<file path="config.mk">
export PLATFORM = asap7
export DESIGN_NAME = seq_detect_param
export DESIGN_NICKNAME = d
export VERILOG_FILES = /design/src/rtl/seq_pkg.sv /design/src/rtl/seq_hist_shift.sv /design/src/rtl/seq_detect_param.sv
export SDC_FILE = /design/constraint.sdc
export NUM_CORES = 1
export LEC_CHECK = 0
export BUFFER_PORTS_ARGS = -buffer_cell BUFx2_ASAP7_75t_R
export CAP_MARGIN = 20
export CORE_MARGIN = 0.5
export CORE_UTILIZATION = 28
export CORNER = TC
export CTS_BUF_LIST = BUFx4_ASAP7_75t_R BUFx8_ASAP7_75t_R
export DETAILED_ROUTE_END_ITERATION = 8
export MAX_ROUTING_LAYER = M5
export SETUP_SLACK_MARGIN = 20.0
export SYNTH_ARGS = -nofsm -noshare
export SYNTH_HDL_FRONTEND = slang
export SYNTH_SLANG_ARGS = --single-unit
</file>
<file path="constraint.sdc">
# times in ps, capacitances in fF
create_clock -name clk -period 620 [get_ports clk]
set_clock_uncertainty 5 [all_clocks]
set_input_delay 93 -clock clk [delete_from_list [all_inputs] [get_ports clk]]
set_output_delay 93 -clock clk [all_outputs]
set_load 5 [all_outputs]
</file>
<file path="src/rtl/seq_pkg.sv">
// Shared constants and helpers for the parametrised serial sequence detector.
package seq_pkg;

  localparam int unsigned MAX_PAT_LEN = 32;
  localparam logic [3:0]  DEF_PAT_4   = 4'b1001;

  // Width of a counter able to hold 0..pat_len inclusive.
  function automatic int unsigned fill_w(input int unsigned pat_len);
    return $clog2(pat_len + 1);
  endfunction

endpackage

</file>
<file path="src/rtl/seq_hist_shift.sv">
// Serial history shift register plus saturating fill count (EMPTY/FILLING/PRIMED).
module seq_hist_shift
  import seq_pkg::*;
#(
  parameter int unsigned PAT_LEN = 4
) (
  input  logic                        clk,
  input  logic                        rst_n,
  input  logic                        shift,
  input  logic                        clr,
  input  logic                        din,
  output logic [PAT_LEN-1:0]          nxt_hist,
  output logic [fill_w(PAT_LEN)-1:0]  fill,
  output logic [fill_w(PAT_LEN)-1:0]  nxt_fill
);

  localparam int unsigned    FW   = fill_w(PAT_LEN);
  localparam logic [FW-1:0]  FULL = FW'(PAT_LEN);

  logic [PAT_LEN-1:0] hist;

  // Post-shift view, used by the parent to detect a match on the sampling edge.
  always_comb begin
    nxt_hist = {hist[PAT_LEN-2:0], din};
    nxt_fill = (fill == FULL) ? FULL : fill + FW'(1);
  end

  always_ff @(posedge clk or negedge rst_n) begin
    if (!rst_n) begin
      hist <= '0;
      fill <= '0;
    end else begin
      if (shift) hist <= nxt_hist;
      if (clr)        fill <= '0;
      else if (shift) fill <= nxt_fill;
    end
  end

endmodule

</file>
<file path="src/rtl/seq_detect_param.sv">
// Runtime-loadable serial pattern detector with registered match pulse and saturating match counter.
module seq_detect_param
  import seq_pkg::*;
#(
  parameter int unsigned         PAT_LEN = 4,
  parameter bit                  OVERLAP = 1'b1,
  parameter int unsigned         CNT_W   = 8,
  parameter logic [PAT_LEN-1:0]  RST_PAT = PAT_LEN'(DEF_PAT_4)
) (
  input  logic                        clk,
  input  logic                        rst_n,
  input  logic                        en,
  input  logic                        din,
  input  logic                        load,
  input  logic [PAT_LEN-1:0]          pat_in,
  input  logic                        clr_cnt,
  output logic                        match,
  output logic [CNT_W-1:0]            match_cnt,
  output logic                        cnt_sat,
  output logic [fill_w(PAT_LEN)-1:0]  fill
);

  localparam int unsigned FW = fill_w(PAT_LEN);

  logic [PAT_LEN-1:0] pat;
  logic [PAT_LEN-1:0] nxt_hist;
  logic [FW-1:0]      nxt_fill;
  logic               shift;
  logic               hit;
  logic               hist_clr;
  logic [CNT_W-1:0]   cnt_inc;

  // load takes priority over sampling; a non-overlapping match empties the history.
  always_comb begin
    shift    = en & ~load;
    hit      = shift && (nxt_fill == FW'(PAT_LEN)) && (nxt_hist == pat);
    hist_clr = load | (hit & ~OVERLAP);
    cnt_inc  = match_cnt + CNT_W'(1);
  end

  seq_hist_shift #(
    .PAT_LEN (PAT_LEN)
  ) u_hist (
    .clk      (clk),
    .rst_n    (rst_n),
    .shift    (shift),
    .clr      (hist_clr),
    .din      (din),
    .nxt_hist (nxt_hist),
    .fill     (fill),
    .nxt_fill (nxt_fill)
  );

  always_ff @(posedge clk or negedge rst_n) begin
    if (!rst_n) begin
      pat       <= RST_PAT;
      match     <= 1'b0;
      match_cnt <= '0;
      cnt_sat   <= 1'b0;
    end else begin
      if (load) pat <= pat_in;
      match <= hit;
      if (clr_cnt) begin
        match_cnt <= '0;
        cnt_sat   <= 1'b0;
      end else if (hit && (match_cnt != '1)) begin
        match_cnt <= cnt_inc;
        if (cnt_inc == '1) cnt_sat <= 1'b1;
      end
    end
  end

endmodule

</file>
==> impl_metrics.ini, run 1 <==
[outcome]
run_status = finished, final reports clean

[yosys]
ys_seq_area_share_pct = 45.8
postSynthAreaPerCell_um2 = 0.150
synth.yosys.warnings = 1
synth.cell_area_um2 = 16.5
synthDistinctLibCells = 25
synth_top_area_share_pct = 45.8
netlist.top_cell.by_area = DFFASRHQNx1
synth.area.top_cells = DFFASRHQNx1 (46%), AO31x2 (5.6%), NOR2x1 (4.8%)
synth-seq-cells = 20
synthCells = 110

[sta]
fin_worst_hold_slack_ps = 42.9
fin_tns_setup_ps = 0
tightest_slew_ps = 99.1
fin_crit_ps = 347
timing.slew.headroom_pct = 69.0
post-route-period-util_pct = 56.0
slew_violations = 0
hold_violations = 0
finalSetupViolations = 0
rsz0062_at_grt = no
max_clock_freq_ghz = 2.88

[clock_tree]
cts.sinks = 20
cts_setup_buffers = 0
insertion_delay_ps = 53
cts.repair.resized = 0
cts_buffers = 3
cts_hold_buf = 0
h-tree-depth = 1
clk_pin_slew_ps = 24
cts_root_buf = BUFx4
tritoncts = done
cts_buffer_depth = 2

[detailed_routing]
drc = 0
ant_nets = 0
viasPerCell = 5.46
topRoutingLayerUsed = M5
drt_iter0_markers = 5
routed-wl-m3_um = 127
wl_m4_um = 27
wl_um = 280
wl_m2_um = 118
drtPass1Iterations = 2
vias = 1124
wl_per_cell_um = 1.36

[placed_design]
placed_cells_incl_taps = 202
hpwl_um = 207
gp_congestion = 0.559
portBuffers = 22

[min_path]
hp-class = input pin to async pin

[global_route]
grt_pass1_wl_um = 450
grt_pass1_vias = 1025
grt_util_all_layers_pct = 6.09
overflow = 0
grt_max_degree = 21

[flow_run]
drv_cap = 0

[setup_path]
crit_path_end_kind = register
worstSetupStartpointType = register
cp_max_fo = 8
crit_required_ps = 654
arrival_ps = 381
path_class = register to register
reg2reg_depth = 6

[power_and_ir_drop]
clkPwrFrac_pct = 34.8
p_leak_nw = 13.1
p_sw_share_pct = 32.7
power_frac_seq_pct = 45.8
ir_drop_v = 0.00116
p_int_uw = 42.7
power_switching_uw = 20.8
pwr-share-comb_pct = 19.3
power.density_nw_per_um2 = 3100

[die]
die_w_um = 8.69
ioPinCount = 23
die_y_um = 8.69
rows = 28
core-area_um2 = 57.6
floorplan.initialDensity_pct = 28.7
dieArea_um2 = 75.5

[final_layout]
fin_cells = 206
diodes = 0
areaGrowthSynthToFinish_pct = 23.8
fillers = 294
layout_commonest_cell = BUFx2
layout_common_cells = BUFx2 (22), DFFASRHQNx1 (20), TIEHIx1 (20)
final_nets = 161
drive_gt1_share_pct = 32.7
## sequential cells by signal, summed over array words and instances (netlist names)
| name | count |
|---|---|
| match | 1 |
| cnt_sat | 1 |
| pat | 4 |
| u_hist.hist | 3 |
| match_cnt | 8 |
| u_hist.fill | 3 |
## worst paths after layout
| kind | start | endpoint | slack, ps |
|---|---|---|---|
| max | u_hist.fill[0] | match_cnt[1] | 273 |
| min | rst_n | u_hist.fill[0] | 43 |
| max reg2reg | u_hist.fill[0] | match_cnt[1] | 273 |
| min reg2reg | cnt_sat | cnt_sat | 53 |
| max in group asynchronous | rst_n | pat[0] | 518 |
| min in group clk | clr_cnt | match_cnt[7] | 52 |
## kinds of logic after synthesis
family	synth area share [%]
AOI/OAI and AO/OA	20.1
DFF	45.8
other	0.264
buffers and inverters	8.55
and+or+nand+nor	20.4
xor gates and xnor gates	4.85
## cells in the mapped netlist (all sizes together)
cell	n
AND2	1
AND3	4
AND5	2
AO21	7
AO31	4
AOI21	6
BUF	5
DFFASRHQN	20
INV	18
NAND2	1
NOR2	9
NOR3	1
OA21	7
OA211	2
OAI21	1
OR3	9
OR4	7
TIEHI	1
XNOR2	1
XOR2	4
## critical path: stages, from the launching register on
cell         delay [ps]
DFFASRHQNx1          90
OA21x2               35
OR4x1                43
OR4x1                74
INVx8                22
AND5x2               43
AO21x2               17
## cell type report
cell class              count  area (um2)  share of cell area [%]
clock buffers               3       0.306                    1.49
tie cells                  20       0.875                    4.27
inverters                  18       0.904                    4.41
clock inverters             1      0.0729                   0.356
repair buffers             22        1.60                    7.83
well taps                  56        1.63                    7.97
multi-input cells          66        7.51                    36.7
flip-flops and latches     20        7.58                    37.0
## through the flow
stage | cell area [um2] | setup slack [ps] | util, % | total power [mW]
2_1_floorplan | 17.4 | 314 | - | 0.0397
3_3_place_gp | 20.1 | 266 | 34.9 | 0.0422
3_5_place_dp | 20.1 | 262 | 34.9 | 0.0422
4_1_cts | 20.5 | 274 | 35.6 | 0.0643
5_1_grt | 20.5 | 266 | 35.6 | 0.0660
6_report | 20.5 | 273 | 35.6 | 0.0635
## power groups by stage
| stage | sequential (mW) | clock [mW] | combinational [mW] |
|---|---|---|---|
| floorplan | 0.0294 | 0 | 0.0103 |
| global route | 0.0293 | 0.0238 | 0.0129 |
| detailed placement | 0.0299 | 0 | 0.0123 |
| global placement | 0.0299 | 0 | 0.0123 |
| finish | 0.0291 | 0.0221 | 0.0123 |
| CTS | 0.0291 | 0.0228 | 0.0123 |
## routing by layer
layer / track usage [%] / up-vias
M1: - / 432
M2: 11.2 / 616
M3: 8.72 / 66
M4: 2.17 / 10
M5: 0.905 / 0
M6: - / 0
M7: - / -
No activity file was read; power rests on OpenSTA's default activity.
==> run 2, diff against run 1 <==
- ABC_AREA: not set -> 1
- clock period: 620 -> 290 ps (I/O delays scaled with it)
==> impl_metrics.ini, run 2 <==
[detailed_routing]
wl_per_cell_um = 1.28
ant_nets = 0
routed-wl-m3_um = 149
viasPerCell = 5.13
drtPass1Iterations = 3
wl_m4_um = 15
vias = 1263
drt_iter0_markers = 26
drc = 0
wl_um = 314
wl_m2_um = 135

[yosys]
synthCells = 131
synthDistinctLibCells = 27
netlist.top_cell.by_area = DFFASRHQNx1
synth.cell_area_um2 = 19.2
synth_async_sr_flop_share_pct = 100
ys_seq_area_share_pct = 39.5
postSynthAreaPerCell_um2 = 0.147
synthMostInstantiatedCell = DFFASRHQNx1
synth.yosys.warnings = 1
synth.area.top_cells = DFFASRHQNx1 (39%), NOR2x1 (7.3%), NAND2x1 (6.8%)
synth_flop_cell = DFFASRHQNx1
synth_top_area_share_pct = 39.5
synth-seq-cells = 20
yosys-top-cells-count = DFFASRHQNx1 (20), NOR2x1 (16), INVx1 (15), NAND2x1 (15), AO21x1 (9)

[die]
die_w_um = 9.28
dieArea_um2 = 86.1
ioPinCount = 23
die_y_um = 9.28
floorplan.initialDensity_pct = 28.9
core-area_um2 = 66.5
rows = 30

[power_and_ir_drop]
p_leak_nw = 17.7
p_int_uw = 93.3
power_switching_uw = 55.6
power_frac_seq_pct = 40.7
pwr-share-comb_pct = 26.7
clkPwrFrac_pct = 32.6
ir_drop_v = 0.00201
power.density_nw_per_um2 = 6070
p_sw_share_pct = 37.3

[final_layout]
fin_cells = 246
fillers = 358
layout_commonest_cell = BUFx2
drive_gt1_share_pct = 36.0
ff_latch_area_um2 = 7.58
areaGrowthSynthToFinish_pct = 27.8
regMostFlops = match_cnt
utilization_pct = 36.9
layout_common_cells = BUFx2 (23), DFFASRHQNx1 (20), TIEHIx1 (20)
multi_input_area_um2 = 10.2
diodes = 0
largest_reg_flops = 8
reg_top3 = match_cnt (8), pat (4)
final_nets = 197

[clock_tree]
cts_buffer_depth = 2
cts_buffers = 3
tritoncts = done
cts_root_buf = BUFx4
cts.repair.resized = 0
insertion_delay_ps = 53
cts.sinks = 20
clk_pin_slew_ps = 25
h-tree-depth = 1

[global_route]
grt_pass1_vias = 1192
grt_max_degree = 21
grt_pass1_wl_um = 520
grt_util_all_layers_pct = 6.09
use_m2_pct = 11.5
groute.layer.m3.usage_pct = 8.47
grt_util_m4_pct = 0.852
overflow = 0
top_usage_layer = M2

[sta]
fin_crit_ps = 263
slew_violations = 0
layout_setup_ws_ps = 26.7
max_clock_freq_ghz = 3.80
tightest_slew_ps = 95.8
finalSetupViolations = 0
timing.slew.headroom_pct = 70.1
hold_violations = 0
post-route-period-util_pct = 90.8
fin_tns_setup_ps = 0
rsz0062_at_grt = yes

[setup_path]
reg2reg_from = match_cnt[0]
arrival_ps = 295
crit_path_end_kind = register
worstSetupStartpointType = register
path_class = register to register
crit_required_ps = 322
cp-startpoint = match_cnt[0]
cp_max_fo = 5

[placed_design]
hpwl_um = 250
placed_cells_incl_taps = 235
portBuffers = 22
gp_congestion = 0.536
post-place-ws_ps = 13.7

[min_path]
hp-class = input pin to register
holdCritStartpoint = clr_cnt

[outcome]
run_status = finished, final reports clean

[flow_run]
drv_cap = 0
==> run 2: power groups by stage <==
stage	registers [mW]	clock network, mW	logic, mW
3_5_place_dp	0.0630	0	0.0381
4_1_cts	0.0608	0.0491	0.0400
5_1_grt	0.0610	0.0505	0.0417
6_report	0.0607	0.0485	0.0397
2_1_floorplan	0.0629	0	0.0309
3_3_place_gp	0.0630	0	0.0378
==> run 2: critical path, stage by stage (launching register included) <==
cell and delay [ps]:
DFFASRHQNx1 72, NOR2x2 19, NAND2x2 24, NOR2x2 17
NAND3x1 23, NOR2x1 17, OAI21x1 34, NAND2x1 21
NAND2x2 12
==> run 2: cells by family (layout without fill, tap and decap cells) <==
kind of cell	Yosys count	after routing	synth area share, %
AND/OR/NAND/NOR	55	55	32.9
AO/OA/AOI/OAI	26	26	14.5
buffers and inverters	22	58	7.06
flip-flops	20	20	39.5
XOR/XNOR	7	7	5.85
other	1	20	0.228
==> run 2: worst paths after layout <==
path	end	slack [ps]	cells past startpoint
worst max-delay path	match_cnt[1]	27	8
max in group asynchronous	pat[0]	221	2
worst min-delay path	cnt_sat	1	2
min in group asynchronous	match_cnt[3]	9	2
worst max register to register	match_cnt[1]	27	8
worst min register to register	cnt_sat	52	1
==> run 2: stage by stage <==
stage | area [um2] | hold WS [ps] | power, mW
6_report | 24.5 | 0.955 | 0.149
5_1_grt | 24.5 | 0.695 | 0.153
4_1_cts | 24.2 | 0.676 | 0.150
3_5_place_dp | 23.5 | 53.6 | 0.101
3_3_place_gp | 23.5 | 53.0 | 0.101
2_1_floorplan | 20.0 | 11.8 | 0.0938
==> run 2: cell type report <==
cell class | count | share of cell area [%]
multi-input combinational | 88 | 41.7
sequential | 20 | 30.9
timing repair buffer | 35 | 11.3
tap | 60 | 7.13
inverter | 19 | 3.86
tie | 20 | 3.57
clock buffer | 3 | 1.25
clock inverter | 1 | 0.297
==> run 2: repair_timing <==
action                                  in CTS  in global routing
hold buffers                                 1                  0
endpoints found under the setup margin       4                  4
pin swaps                                    0                  8
setup buffers                                2                  4
hold endpoints to repair                    18                  0
==> run 2: per-layer routing <==
layer	vias up	part of all wire (%)
M1	499	-
M2	699	43
M3	49	47
M4	16	4.8
M5	0	4.5
M6	0	0
M7	-	0
==> run 3, diff against run 2 <==
- clock period: 290 -> 260 ps (I/O delays scaled with it)
==> impl_metrics.ini, run 3 (same netlist as run 2, synthesis figures left out) <==
[outcome]
run_status = finished, violations left
violations = negative setup slack

[clock_tree]
cts_buffers = 3
cts.sinks = 20
insertion_delay_ps = 53
cts_root_buf = BUFx4
h-tree-depth = 1
cts_buffer_depth = 2
clk_pin_slew_ps = 24
tritoncts = done

[final_layout]
multi_input_area_um2 = 10.5
largest_reg_flops = 8
fillers = 345
final_nets = 220
drive_gt1_share_pct = 46.4
reg_top3 = match_cnt (8), pat (4)
utilization_pct = 40.9
ff_latch_area_um2 = 7.58
layout_commonest_cell = BUFx3
fin_area_um2 = 27.2
layout_common_cells = BUFx3 (30), BUFx2 (22), DFFASRHQNx1 (20), TIEHIx1 (20), NOR2x1 (16)
areaGrowthSynthToFinish_pct = 41.7
regMostFlops = match_cnt
diodes = 0

[setup_path]
crit_required_ps = 304
slowest_stage = DFFASRHQNx1
path_class = register to register
reg2reg_from = u_hist.fill[0]
reg2reg_setup_slack_ps = -6
path_common_cell = NAND2x1
crit_path_cell_trace = XNOR2x2, NAND2x1, NOR2x1, NAND3x1, OAI21x1, NAND2x1, NAND2x2
cp_max_fo = 5
crit_end = match_cnt[1]
reg2reg_depth = 7
timing.rr.end = match_cnt[1]
cp-startpoint = u_hist.fill[0]
slowest_delay_ps = 83
arrival_ps = 310
worstSetupStartpointType = register
crit_path_end_kind = register

[sta]
timing.slew.headroom_pct = 70.1
fin_tns_setup_ps = -20.9
post-route-period-util_pct = 102
fin_crit_ps = 266
tightest_slew_ps = 95.6
slew_violations = 0
max_clock_freq_ghz = 3.76
finalSetupViolations = 4
layout_setup_ws_ps = -5.66
hold_violations = 0
rsz0062_at_grt = yes
fin_worst_hold_slack_ps = 3.43

[detailed_routing]
drc = 0
wl_um = 324
drt_iter0_markers = 35
ant_nets = 0
drtPass1Iterations = 3
wl_per_cell_um = 1.20
vias = 1305
viasPerCell = 4.85

[global_route]
grt_pass1_vias = 1292
overflow = 0
grt_pass1_wl_um = 556
grt_max_degree = 21
grt_util_all_layers_pct = 6.58

[placed_design]
hpwl_um = 251
placed_cell_area_um2 = 25.0
post-place-ws_ps = -10.6
portBuffers = 22
gp_congestion = 0.526

[power_and_ir_drop]
ir_drop_v = 0.00236
power_switching_uw = 63.7
p_leak_nw = 23.0
p_int_uw = 110
power_frac_seq_pct = 39.0
p_sw_share_pct = 36.6
pwr-share-comb_pct = 30.3
clkPwrFrac_pct = 30.7
power.density_nw_per_um2 = 6400

[min_path]
hp-class = input pin to register

[die]
core-area_um2 = 66.5
ioPinCount = 23
die_w_um = 9.28
dieArea_um2 = 86.1
rows = 30
floorplan.initialDensity_pct = 28.9
die_y_um = 9.28

[flow_run]
drv_cap = 0
-- run 3: worst max-delay path, delay by kind of cell, from the launching register on --
family           cells  cell delay [ps]
AND/OR/NAND/NOR      5               93
flip-flops           1               83
XOR/XNOR             1               51
AO/OA/AOI/OAI        1               28
-- run 3: how the worst min path moves through the flow --
stage / from / to / slack [ps] / depth (start not counted)
CTS: din / u_hist.hist[0] / 2 / 2
floorplan: rst_n / pat[0] / 7 / 0
global placement: rst_n / match_cnt[2] / 51 / 1
global route: din / u_hist.hist[0] / 0.6 / 2
finish: din / u_hist.hist[0] / 3 / 2
detailed placement: rst_n / match_cnt[2] / 51 / 1
-- run 3: layout make-up --
type	count	share of cell area (%)
Timing Repair Buffer	58	18.8
Inverter	19	3.64
Clock inverter	1	0.268
Tie cell	20	3.22
Clock buffer	3	1.13
Multi-Input combinational cell	88	38.7
Tap cell	60	6.43
Sequential cell	20	27.9
-- run 3: repair_timing --
item | CTS | global route
gates cloned | 0 | 0
setup endpoints to repair | 15 | 15
endpoints found under the hold margin | 24 | 0
pin swaps | 19 | 12
gates resized for setup | 10 | 11
hold buffers | 6 | 0
setup buffers | 6 | 2
-- run 3: power groups by stage --
stage / sequential [mW] / clock, mW / combinational, mW
final: 0.0679 / 0.0535 / 0.0528
after global routing: 0.0682 / 0.0588 / 0.0552
after CTS: 0.0680 / 0.0550 / 0.0519
after detailed placement: 0.0698 / 0 / 0.0477
after global placement: 0.0698 / 0 / 0.0476
after floorplan: 0.0701 / 0 / 0.0345
-- run 3: layer usage --
metal	routed length, um	global-route usage (%)
M4	11	1.09
M6	0	-
M3	148	9.01
M2	148	12.4
M5	15	2.51
M7	0	-
-- run 3: per-stage QoR --
| step | total power [mW] | instances |
|---|---|---|
| 2_1_floorplan | 0.105 | 150 |
| 3_3_place_gp | 0.117 | 251 |
| 3_5_place_dp | 0.117 | 251 |
| 4_1_cts | 0.175 | 267 |
| 5_1_grt | 0.182 | 269 |
| 6_report | 0.174 | 269 |
